**config.mk**
```make
export PLATFORM = asap7
export DESIGN_NAME = uart_rx_deframer
export DESIGN_NICKNAME = d
export VERILOG_FILES = /design/src/rtl/uart_rx_deframer.sv
export SDC_FILE = /design/constraint.sdc
export NUM_CORES = 1
export LEC_CHECK = 0
export BUFFER_PORTS_ARGS = -buffer_cell BUFx4_ASAP7_75t_R
export CORE_MARGIN = 1.2
export CORE_UTILIZATION = 40
export CORNER = WC
export DETAILED_ROUTE_END_ITERATION = 8
export GPL_ROUTABILITY_DRIVEN = 0
export HOLD_SLACK_MARGIN = 6.0
export PLACE_DENSITY = 0.58
export SLEW_MARGIN = 10
export SYNTH_ARGS = -nofsm -noshare
export SYNTH_HDL_FRONTEND = slang
export SYNTH_SLANG_ARGS = --single-unit
```
**constraint.sdc**
```tcl
# times in ps, capacitances in fF
create_clock -name PCLK -period 510 [get_ports PCLK]
set_input_delay 0 -clock PCLK [delete_from_list [all_inputs] [get_ports PCLK]]
set_output_delay 0 -clock PCLK [all_outputs]
set_load 2 [all_outputs]
```
**src/rtl/uart_rx_deframer.sv**
```systemverilog
// rtl/uart_rx_deframer.sv - UART receive deframer: 16x oversampled start/data/parity/stop into a one-entry holding register
module uart_rx_deframer #(
   parameter int SYNC_STAGES = 2
) (
   input  logic       PCLK,
   input  logic       PRESET,
   input  logic       rx_sample_pulse,
   input  logic       RX,
   input  logic       data_bits,
   input  logic       parity_en,
   input  logic       parity_odd0_even1,
   input  logic       rx_data_reg_rd,
   output logic [7:0] rx_data,
   output logic       rx_ready,
   output logic       parity_err,
   output logic       framing_err,
   output logic       overflow,
   output logic       rx_busy
);

   typedef enum logic [2:0] {IDLE, START, DATA, PARITY, STOP} state_t;

   state_t                 state;
   logic [SYNC_STAGES-1:0] sync;
   logic                   rxs;
   logic                   rxs_q;
   logic [3:0]             cnt;
   logic [1:0]             samp;
   logic                   samp9;
   logic [2:0]             bit_idx;
   logic [7:0]             shreg;
   logic                   cfg_8;
   logic                   cfg_par;
   logic                   cfg_even;
   logic                   par_err_pend;
   logic                   bit_val;
   logic                   stop_val;
   logic                   last_data_bit;
   logic                   commit;
   logic                   accept;

   always_ff @(posedge PCLK) begin
      if (PRESET) begin
         sync <= '1;
      end else begin
         sync <= {sync[SYNC_STAGES-2:0], RX};
      end
   end

   assign rxs = sync[SYNC_STAGES-1];

   // The stop bit is judged at cnt=9, so its third vote is the live sample.
   assign bit_val       = (samp[0] & samp[1]) | (samp[0] & samp9) | (samp[1] & samp9);
   assign stop_val      = (samp[0] & samp[1]) | (samp[0] & rxs)   | (samp[1] & rxs);
   assign last_data_bit = (bit_idx == (cfg_8 ? 3'd7 : 3'd6));
   assign commit        = rx_sample_pulse && (state == STOP) && (cnt == 4'd9);
   assign accept        = !rx_ready || rx_data_reg_rd;
   assign rx_busy       = (state != IDLE);

   always_ff @(posedge PCLK) begin
      if (PRESET) begin
         state        <= IDLE;
         rxs_q        <= 1'b1;
         cnt          <= 4'd0;
         samp         <= 2'b11;
         samp9        <= 1'b1;
         bit_idx      <= 3'd0;
         shreg        <= 8'h00;
         cfg_8        <= 1'b1;
         cfg_par      <= 1'b0;
         cfg_even     <= 1'b0;
         par_err_pend <= 1'b0;
         rx_data      <= 8'h00;
         rx_ready     <= 1'b0;
         parity_err   <= 1'b0;
         framing_err  <= 1'b0;
         overflow     <= 1'b0;
      end else begin
         rxs_q <= rxs;

         // Edge-only start detection also makes a held-low line rise before re-arming.
         if (state == IDLE) begin
            if (!rxs && rxs_q) begin
               state        <= START;
               cnt          <= 4'd0;
               bit_idx      <= 3'd0;
               shreg        <= 8'h00;
               par_err_pend <= 1'b0;
               cfg_8        <= data_bits;
               cfg_par      <= parity_en;
               cfg_even     <= parity_odd0_even1;
            end
         end else if (rx_sample_pulse) begin
            cnt <= cnt + 4'd1;
            if (cnt == 4'd7) samp[0] <= rxs;
            if (cnt == 4'd8) samp[1] <= rxs;
            if (cnt == 4'd9) samp9   <= rxs;

            case (state)
               START: begin
                  if (cnt == 4'd15) begin
                     state <= bit_val ? IDLE : DATA;
                  end
               end
               DATA: begin
                  if (cnt == 4'd15) begin
                     shreg[bit_idx] <= bit_val;
                     bit_idx        <= bit_idx + 3'd1;
                     if (last_data_bit) begin
                        state <= cfg_par ? PARITY : STOP;
                     end
                  end
               end
               PARITY: begin
                  if (cnt == 4'd15) begin
                     par_err_pend <= (^shreg) ^ bit_val ^ ~cfg_even;
                     state        <= STOP;
                  end
               end
               STOP: begin
                  if (cnt == 4'd9) begin
                     state <= IDLE;
                  end
               end
               default: state <= IDLE;
            endcase
         end

         if (commit) begin
            if (accept) begin
               rx_data     <= shreg;
               parity_err  <= par_err_pend;
               framing_err <= ~stop_val;
               rx_ready    <= 1'b1;
               if (rx_data_reg_rd) overflow <= 1'b0;
            end else begin
               overflow <= 1'b1;
            end
         end else if (rx_data_reg_rd) begin
            rx_ready    <= 1'b0;
            parity_err  <= 1'b0;
            framing_err <= 1'b0;
            overflow    <= 1'b0;
         end
      end
   end

endmodule

```
==> results of run 1 <==
cells in the mapped netlist (4+ instances only):
master,n
AND3x1,10
XOR2x2,4
OR3x1,13
NOR2x1,8
OR2x2,8
DFFHQNx1,40
AND4x1,5
INVx1,34
XNOR2x2,5
AO33x2,4
NAND2x1,27
AO21x1,20
OR4x1,7
OA211x2,15
OR5x1,4
AOI21x1,10
BUFx2,28
OA21x2,6
worst max-delay path, cell delays in order, from the launching register on:
cell and delay, ps:
DFFHQNx1 130, NAND2x2 45, OR4x1 64, BUFx2 64, AOI21x1 27, BUFx2 46, AO21x1 41, AOI21x1 17
flip-flops by register name, summed over array words and instances (netlist names), 2 cells and up:
signal	cells
shreg	8
bit_idx	3
rx_data	8
cnt	4
sync	2
samp	2
state	3
placed cells by master (no fill, tap or decap):
| cell type | netlist | layout |
|---|---|---|
| OR2x2 | 8 | 8 |
| OR4x1 | 7 | 7 |
| AO33x2 | 4 | 4 |
| XOR2x2 | 4 | 4 |
| AND2x2 | 3 | 3 |
| AND3x1 | 10 | 10 |
| DFFHQNx1 | 40 | 40 |
| OA21x2 | 6 | 6 |
| AND4x1 | 5 | 5 |
| NOR2x1 | 8 | 8 |
| AO32x1 | 3 | 3 |
| OR3x1 | 13 | 13 |
| OA211x2 | 15 | 15 |
| NAND2x1 | 27 | 27 |
| INVx3 | 0 | 2 |
| XNOR2x2 | 5 | 5 |
| BUFx4 | 0 | 20 |
| INVx1 | 34 | 34 |
| AO21x1 | 20 | 20 |
| OAI21x1 | 3 | 3 |
| NAND3x1 | 1 | 1 |
| AOI21x1 | 10 | 10 |
| NAND2x2 | 1 | 1 |
| AO222x2 | 1 | 1 |
| MAJx2 | 2 | 2 |
| INVx2 | 1 | 1 |
| OR5x1 | 4 | 4 |
| AND5x1 | 2 | 2 |
| BUFx2 | 28 | 31 |
final cells by class:
type,instances,area (um2),area share (%)
repair buffers,46,3.94,10.9
clock inverters,2,0.146,0.402
well taps,64,1.87,5.15
clock buffers,5,0.365,1.01
inverters,35,1.55,4.27
flip-flops and latches,40,11.7,32.2
multi-input cells,162,16.7,46.1
power groups by stage:
stage               Sequential, W  Clock [W]  Combinational, W
floorplan               0.0000770          0        0.00000693
global route            0.0000740  0.0000362         0.0000110
global placement        0.0000771          0        0.00000901
finish                  0.0000739  0.0000333         0.0000105
detailed placement      0.0000771          0        0.00000903
CTS                     0.0000739  0.0000345         0.0000104
cell families (layout without fill, tap and decap cells):
group | count (synthesis) | in the layout | share of synthesized area, %
simple gates | 89 | 89 | 25.7
buf+inv | 64 | 88 | 11.6
compound gates | 62 | 62 | 21.0
flops | 40 | 40 | 36.3
xor+xnor | 9 | 9 | 4.50
fa+ha+maj | 2 | 2 | 0.817
metal layers:
metal  track usage [%]  vias up  share of wire (%)
M1                   -      946                  -
M2                14.0     1189                 43
M3                11.2      109                 46
M4                2.00       14                7.8
M5                1.74        0                2.7
M6                   0        0                  0
M7                   0        -                  0
worst min-delay path by stage:
stage,from,end,slack (ps),cells past startpoint
detailed placement,RX,sync[0],54,2
finish,data_bits,cfg_8,17,4
global route,data_bits,cfg_8,11,4
CTS,rx_data_reg_rd,framing_err,6,5
global placement,RX,sync[0],53,2
floorplan,RX,sync[0],16,1
per-stage QoR:
step / cell area [um2] / total power (W) / setup slack, ps
after detailed placement: 34.6 / 0.0000861 / 62.2
after CTS: 36.2 / 0.000119 / 49.0
after global placement: 34.6 / 0.0000861 / 63.0
final: 36.2 / 0.000118 / 48.7
after global routing: 36.2 / 0.000121 / 26.9
after floorplan: 32.1 / 0.0000839 / 80.7
what timing repair did:
action | 4_1_cts | 5_1_grt
resized for setup | 0 | 0
hold endpoints to repair | 21 | 1
setup buffers | 0 | 0
endpoints found under the setup margin | 0 | 0
hold buffers | 15 | 1
==> metrics.txt, run 1 <==
status completed; Core Util, Final between 40% and 50%; f_max approximately 2200 MHz; FFs w/ async S/R, synth 0%; worst skew pair latency 81 ps; Int Pwr between 0.00008 and 0.00009 W; worst-margin pin slew ~200 ps; die width around 11 um; unrepaired setup endpoints after global routing false; CP Launch Point state[2]; fillers between 400 and 500; core region area 77.0 um2; Final Max Tran Viols 0; worst path arrival time 517 ps; period utilization 90.5%; Hold Worst Slack roughly 17 ps; Routed Antenna Nets 0; Post-DP HPWL roughly 420 um; DRC Markers 0; first drt pass iteration count 4; vias per std cell around 6.4; Ports 21; WP data required 566 ps; IO Port Bufs 20; Finished Layout Cells between 300 and 400; post-synth top area share roughly 36%; wire length per cell about 1.7 um; dpl cells roughly 330; routed via count ~2300; FP Rows 32; crit path kind register to register; largest net degree at the start of global routing 18; root buffer cell BUFx2; switching share of power between 20 and 30%; Worst Setup Start Kind register; top cells by area in the synthesized netlist DFFHQNx1 36%, NAND2x1 7.4%, BUFx2 6.4%, AO21x1 5.4%, OA211x2 5.4%; min-delay worst type primary input to register; Setup violations, final 0; Ys Warns 1; area leader, netlist DFFHQNx1; CP Capture Point bit_idx[1]; Tmin final 461 ps; CTS buffer count 5; Gate power share 8.9%; Avg Cell Area, Syn about 0.12 um2; GRT Overall Usage 5.94%; Die Ht approximately 11 um; Syn Inst Count approximately 270; FF-to-FF End bit_idx[1]; total congestion overflow 0; CP Max Fanout 8; Die ar. approximately 130 um2; nets about 300; Reg2Reg Launch Point state[2]; distinct cell type count after synthesis 28; Clock Pin Slew Worst Setup and Hold Paths around 56 ps; Pleak roughly 500 nW; Power Density 3250 nW/um2; Syn-to-layout area delta 12.9%; Clock power frac ~28%; Final Hold Fails 0; final wirelength between 500 and 600 um; Iteration-0 DRC Markers 57; antenna diode count 0; vias in the first global route 2121; main flop type after synthesis DFFHQNx1; CTS tree done; Sw Pwr between 0.00002 and 0.00003 W; VDD IR max a little over 0.9 mV; Syn Std Cell Area approximately 32 um2; clk_skew between 9 and 10 ps; worst r2r path cells 7; Worst R2R Setup Slack ~50 ps; sequential fraction of design power between 60% and 70%; clock sink count 40; Max Cap Violations 0; Initial Util a little over two fifths; Seq/Total Area, Yosys between 30% and 40%; global-route wire length before repair ~990 um; Max Root-Sink Buffers 2; Worst Setup End Kind register; H-tree levels 2; Fin Setup TNS 0 ps; routed length on M2 around 250 um; #FFs+latches synth 40; DR WL M4 46 um; share of cells above drive strength 1 roughly 36%; Rel. slew slack 38.5%; M3 WL 271 um; Syn Nets 274
Note: power is estimated with default switching activity, not from simulation.
==> run 2: changes to the inputs <==
--- a/config.mk
+++ b/config.mk
@@ -6,7 +6,7 @@
 export NUM_CORES = 1
 export LEC_CHECK = 0
 export BUFFER_PORTS_ARGS = -buffer_cell BUFx4_ASAP7_75t_R
-export CORE_MARGIN = 1.2
+export CORE_MARGIN = 3
 export CORE_UTILIZATION = 40
 export CORNER = WC
 export DETAILED_ROUTE_END_ITERATION = 8
==> run 2 against run 1 <==
Utilization rose by 0.49 points. Sequential power barely moved. Global-route usage down 2.5 points. First-iteration DRC count grew 16%. Total power grew 12%. Via count grew 1.2%. Worst setup slack got worse by 6.7 ps.
==> metrics.txt, run 2 (synthesized netlist as in run 1, its figures left out) <==
Power Density ~3600 nW/um2; commonest non-fill, non-tap cell in the layout DFFHQNx1; Finished Layout Cells between 300 and 400; Rel. slew slack about two fifths; share of cells above drive strength 1 35.7%; clock sink count 40; root buffer cell BUFx2; VDD IR max just under 1 mV; Worst Setup End Kind register; IO Port Bufs 20; DRC Markers 0; fillers 441; DR WL M4 around 50 um; largest net degree at the start of global routing 19; Iteration-0 DRC Markers 66; Routed Antenna Nets 0; wire length per cell approximately 1.8 um; f_max approximately 2100 MHz; global-route wire length before repair a little over 1 mm; Die ar. roughly 220 um2; total congestion overflow 0; nets 298; Fin Setup TNS 0 ps; multi-input logic area about 17 um2; Setup violations, final 0; antenna diode count 0; Reg area approximately 12 um2; Max Root-Sink Buffers 2; Clock power frac between 30% and 40%; worst skew pair latency between 80 and 90 ps; Worst Setup Start Kind register; worst path arrival time between 500 and 600 ps; sequential fraction of design power 55.9%; clk_skew roughly 8.4 ps; CTS buffer count 5; core region area between 70 and 80 um2; H-tree levels 2; CTS tree done; Ports 21; CP Max Fanout 10; switching share of power a little under a quarter; Top delay family on crit path simple AND/OR/NAND/NOR gates; top flop regs rx_data: 8 flops, shreg: 8 flops, cnt: 4 flops; Int Pwr ~0.00010 W; crit-path max cell delay between 100 and 150 ps; Tmin final 468 ps; worst path bufs/invs 1; most frequent cells in the layout 40 x DFFHQNx1, 34 x INVx1, 31 x BUFx2; first drt pass iteration count 3; Gate power share approximately 8%; Post-DP HPWL 460 um; Final Hold Fails 0; Sw Pwr 0.0000300 W; GRT Overall Usage under 10%; most common cell type on the critical path OR4x1; final wirelength 625 um; vias in the first global route 2028; worst-path cell chain NAND2x2 -> OR4x1 -> BUFx2 -> AND3x1 -> OR4x1 -> OA211x2; die width approximately 15 um; Die Ht 15.0 um; crit path kind register to register; Final Max Tran Viols 0; vias per std cell roughly 6.4; Max Cap Violations 0; Pleak 507 nW; FP Rows 32; Syn-to-layout area delta 14.0%; worst-margin pin slew 196 ps; top routing layer used M5; routed length on M2 270 um; M3 WL around 290 um; post_cts resized 0; status completed; Max stage delay cell, worst path DFFHQNx1; unrepaired setup endpoints after global routing false; Initial Util about two fifths; Clock Pin Slew Worst Setup and Hold Paths approximately 57 ps; period utilization roughly 92%; WP data required around 600 ps; dpl cells about 330; Core Util, Final a little under half; routed via count about 2300; min-delay worst type primary input to register
## run 2: cell count changes in the layout (fill, tap and decap cells not counted), sizes merged
cell | previous run | this run
BUF | 51 | 54
INV | 37 | 35
## run 2: layer usage
layer	vias to the layer above	global-route usage, %
M1	947	-
M5	0	0.985
M4	13	1.33
M3	94	6.14
M2	1231	8.21
M6	0	0
M7	-	0
## run 2: worst paths after layout
kind | startpoint | to | slack [ps] | depth (start not counted)
min reg2reg | sync[0] | sync[1] | 67 | 1
min | data_bits | cfg_8 | 13 | 4
max | state[2] | state[0] | 42 | 6
max reg2reg | state[2] | state[0] | 42 | 6
## run 2: stage by stage
stage / power [W] / area [um2] / hold slack [ps] / worst slack [ps]
after floorplan: 0.0000839 / 32.1 / 16.4 / 80.7
final: 0.000132 / 36.6 / 13.5 / 41.9
after detailed placement: 0.0000861 / 34.6 / 53.6 / 44.0
after global routing: 0.000135 / 36.6 / 6.47 / 25.6
after global placement: 0.0000861 / 34.6 / 53.4 / 54.1
after CTS: 0.000133 / 36.6 / 10.9 / 41.8
## run 2: tightest hold or removal path: cells and delay by family
kind | cells | cell delay (ps)
AOI/OAI and AO/OA | 1 | 30
and+or+nand+nor | 1 | 34
buffers and inverters | 2 | 59
## run 2: cell type report
class,instances,share of cell area [%]
inverter,35,4.22
timing repair buffer,46,10.8
sequential,40,31.9
clock buffer,8,2.43
tap,64,5.10
multi-input combinational,162,45.6
## run 2: what timing repair did
item / in CTS / in global routing
hold endpoints to repair: 21 / 0
setup buffers: 0 / 0
hold buffers: 15 / 0
## run 2: power groups by stage
stage          combinational [W]  sequential, W  clock [W]
2_1_floorplan         0.00000693      0.0000770          0
3_3_place_gp          0.00000917      0.0000770          0
3_5_place_dp          0.00000916      0.0000770          0
4_1_cts                0.0000107      0.0000738  0.0000483
5_1_grt                0.0000112      0.0000739  0.0000504
6_report               0.0000106      0.0000738  0.0000476
==> run 3: changes to the inputs <==
--- a/config.mk
+++ b/config.mk
@@ -5,14 +5,14 @@
 export SDC_FILE = /design/constraint.sdc
 export NUM_CORES = 1
 export LEC_CHECK = 0
-export BUFFER_PORTS_ARGS = -buffer_cell BUFx4_ASAP7_75t_R
 export CORE_MARGIN = 3
 export CORE_UTILIZATION = 40
 export CORNER = WC
 export DETAILED_ROUTE_END_ITERATION = 8
+export DONT_BUFFER_PORTS = 1
 export GPL_ROUTABILITY_DRIVEN = 0
 export HOLD_SLACK_MARGIN = 6.0
-export PLACE_DENSITY = 0.58
+export PLACE_DENSITY = 0.56
 export SLEW_MARGIN = 10
 export SYNTH_ARGS = -nofsm -noshare
 export SYNTH_HDL_FRONTEND = slang
==> run 3 against run 2 <==
Total power is 1.1% lower. Worst setup slack better by 20 ps. Non-clock buffer count is 14 lower. Combinational power is 11% lower. Clock skew is 0.99 ps lower. Hold slack worse by 4.6 ps.
==> metrics.txt, run 3 (synthesized netlist as in run 1, its figures left out) <==
switching share of power between 20 and 25%; total congestion overflow 0; vias in the first global route slightly above 2000; Fin Setup TNS 0 ps; largest net degree at the start of global routing 21; final instance area 35.0 um2; M3 WL ~280 um; global-route wire length before repair about 1000 um; die width approximately 15 um; clk_skew 7.40 ps; Int Pwr roughly 0.00010 W; Worst Setup Start Kind register; Worst Setup End Kind register; Max Cap Violations 0; most frequent cells in the layout 40 x DFFHQNx1, 37 x BUFx2, 34 x INVx1; DRC Markers 0; Die Ht approximately 15 um; Rel. slew slack a little over two fifths; CTS tree done; worst path arrival time 530 ps; period utilization just under 90%; final wirelength just over 600 um; Syn-to-layout area delta 9.04%; routed via count 2232; Tmin final between 400 and 500 ps; first drt pass iteration count 2; Routed Antenna Nets 0; unrepaired setup endpoints after global routing false; DR WL M4 slightly below 60 um; Sw Pwr about 0.000029 W; Final Hold Fails 0; top flop regs rx_data: 8 flops, shreg: 8 flops, cnt: 4 flops; WP data required ~600 ps; worst-margin pin slew ~180 ps; share of cells above drive strength 1 32.5%; Die ar. between 200 and 250 um2; IO Port Bufs 0; Core Util, Final a little under half; worst skew pair latency 80 ps; core region area just under 80 um2; Clock power frac ~36%; status completed; top routing layer used M5; min-delay worst type primary input to register; routed length on M2 about 260 um; Area after DPL 32.5 um2; wire length per cell around 1.8 um; CTS buffer count 5; Power Density roughly 3700 nW/um2; vias per std cell around 6.5; CP Max Fanout 9; Pleak between 400 and 500 nW; VDD IR max about 1.3 mV; Ports 21; commonest non-fill, non-tap cell in the layout DFFHQNx1; Post-DP HPWL between 400 and 500 um; sequential fraction of design power a little under three fifths; Max Root-Sink Buffers 2; clock sink count 40; GRT Overall Usage 3.35%; root buffer cell BUFx2; H-tree levels 2; post_cts resized 0; Iteration-0 DRC Markers 32; FP Rows 32; nets 284; Initial Util a little over two fifths; Clock Pin Slew Worst Setup and Hold Paths 59 ps; Gate power share 7.2%; Final Max Tran Viols 0; crit path kind register to register; antenna diode count 0; f_max approximately 2200 MHz; Setup violations, final 0
[run 3: cell types whose count changed in the layout (fill, tap and decap cells not counted), sizes merged]
cell,before,now
BUF,54,40
[run 3: stage by stage]
step / hold slack [ps] / setup WS, ps / total power [W] / instances
detailed placement: -4.29 / 69.3 / 0.0000836 / 311
finish: 8.94 / 61.8 / 0.000131 / 341
global placement: -4.42 / 65.3 / 0.0000837 / 311
floorplan: 16.4 / 80.7 / 0.0000839 / 266
CTS: 8.45 / 63.3 / 0.000132 / 341
global route: 8.41 / 43.8 / 0.000134 / 341
[run 3: worst max-delay path, stage by stage, from the launching register on]
cell,delay [ps]
DFFHQNx1,131
NAND2x2,35
OR4x1,89
BUFx2,63
OR2x2,44
BUFx2,28
AO21x1,30
BUFx2,29
[run 3: final cells by class]
cell class	instances	area (um2)
Inverter	35	1.55
Clock buffer	8	0.889
Multi-Input combinational cell	162	16.7
Timing Repair Buffer	32	2.33
Fill cell	412	42.0
Tap cell	64	1.87
Sequential cell	40	11.7
[run 3: power groups by stage]
stage / Sequential [W] / Clock, W / Combinational (W)
final: 0.0000739 / 0.0000472 / 0.00000946
after global routing: 0.0000740 / 0.0000501 / 0.00000998
after CTS: 0.0000739 / 0.0000481 / 0.00000948
after detailed placement: 0.0000771 / 0 / 0.00000656
after global placement: 0.0000771 / 0 / 0.00000658
after floorplan: 0.0000770 / 0 / 0.00000693
[run 3: worst paths after layout]
path	from	end	slack [ps]	cells after the start
hold reg to reg	sync[0]	sync[1]	67	1
setup reg to reg	state[0]	cfg_8	62	7
setup / recovery	state[0]	cfg_8	62	7
hold / removal	PRESET	shreg[6]	9	3
[run 3: metal layers]
metal | vias up | GRT usage [%]
M3 | 101 | 6.26
M6 | 0 | 0
M5 | 0 | 0.915
M2 | 1196 | 7.44
M4 | 16 | 1.66
M7 | - | 0
M1 | 919 | -
[run 3: repair_timing]
action | in CTS | in global routing
setup buffers | 0 | 0
hold buffers | 22 | 0
endpoints found under the hold margin | 30 | 0
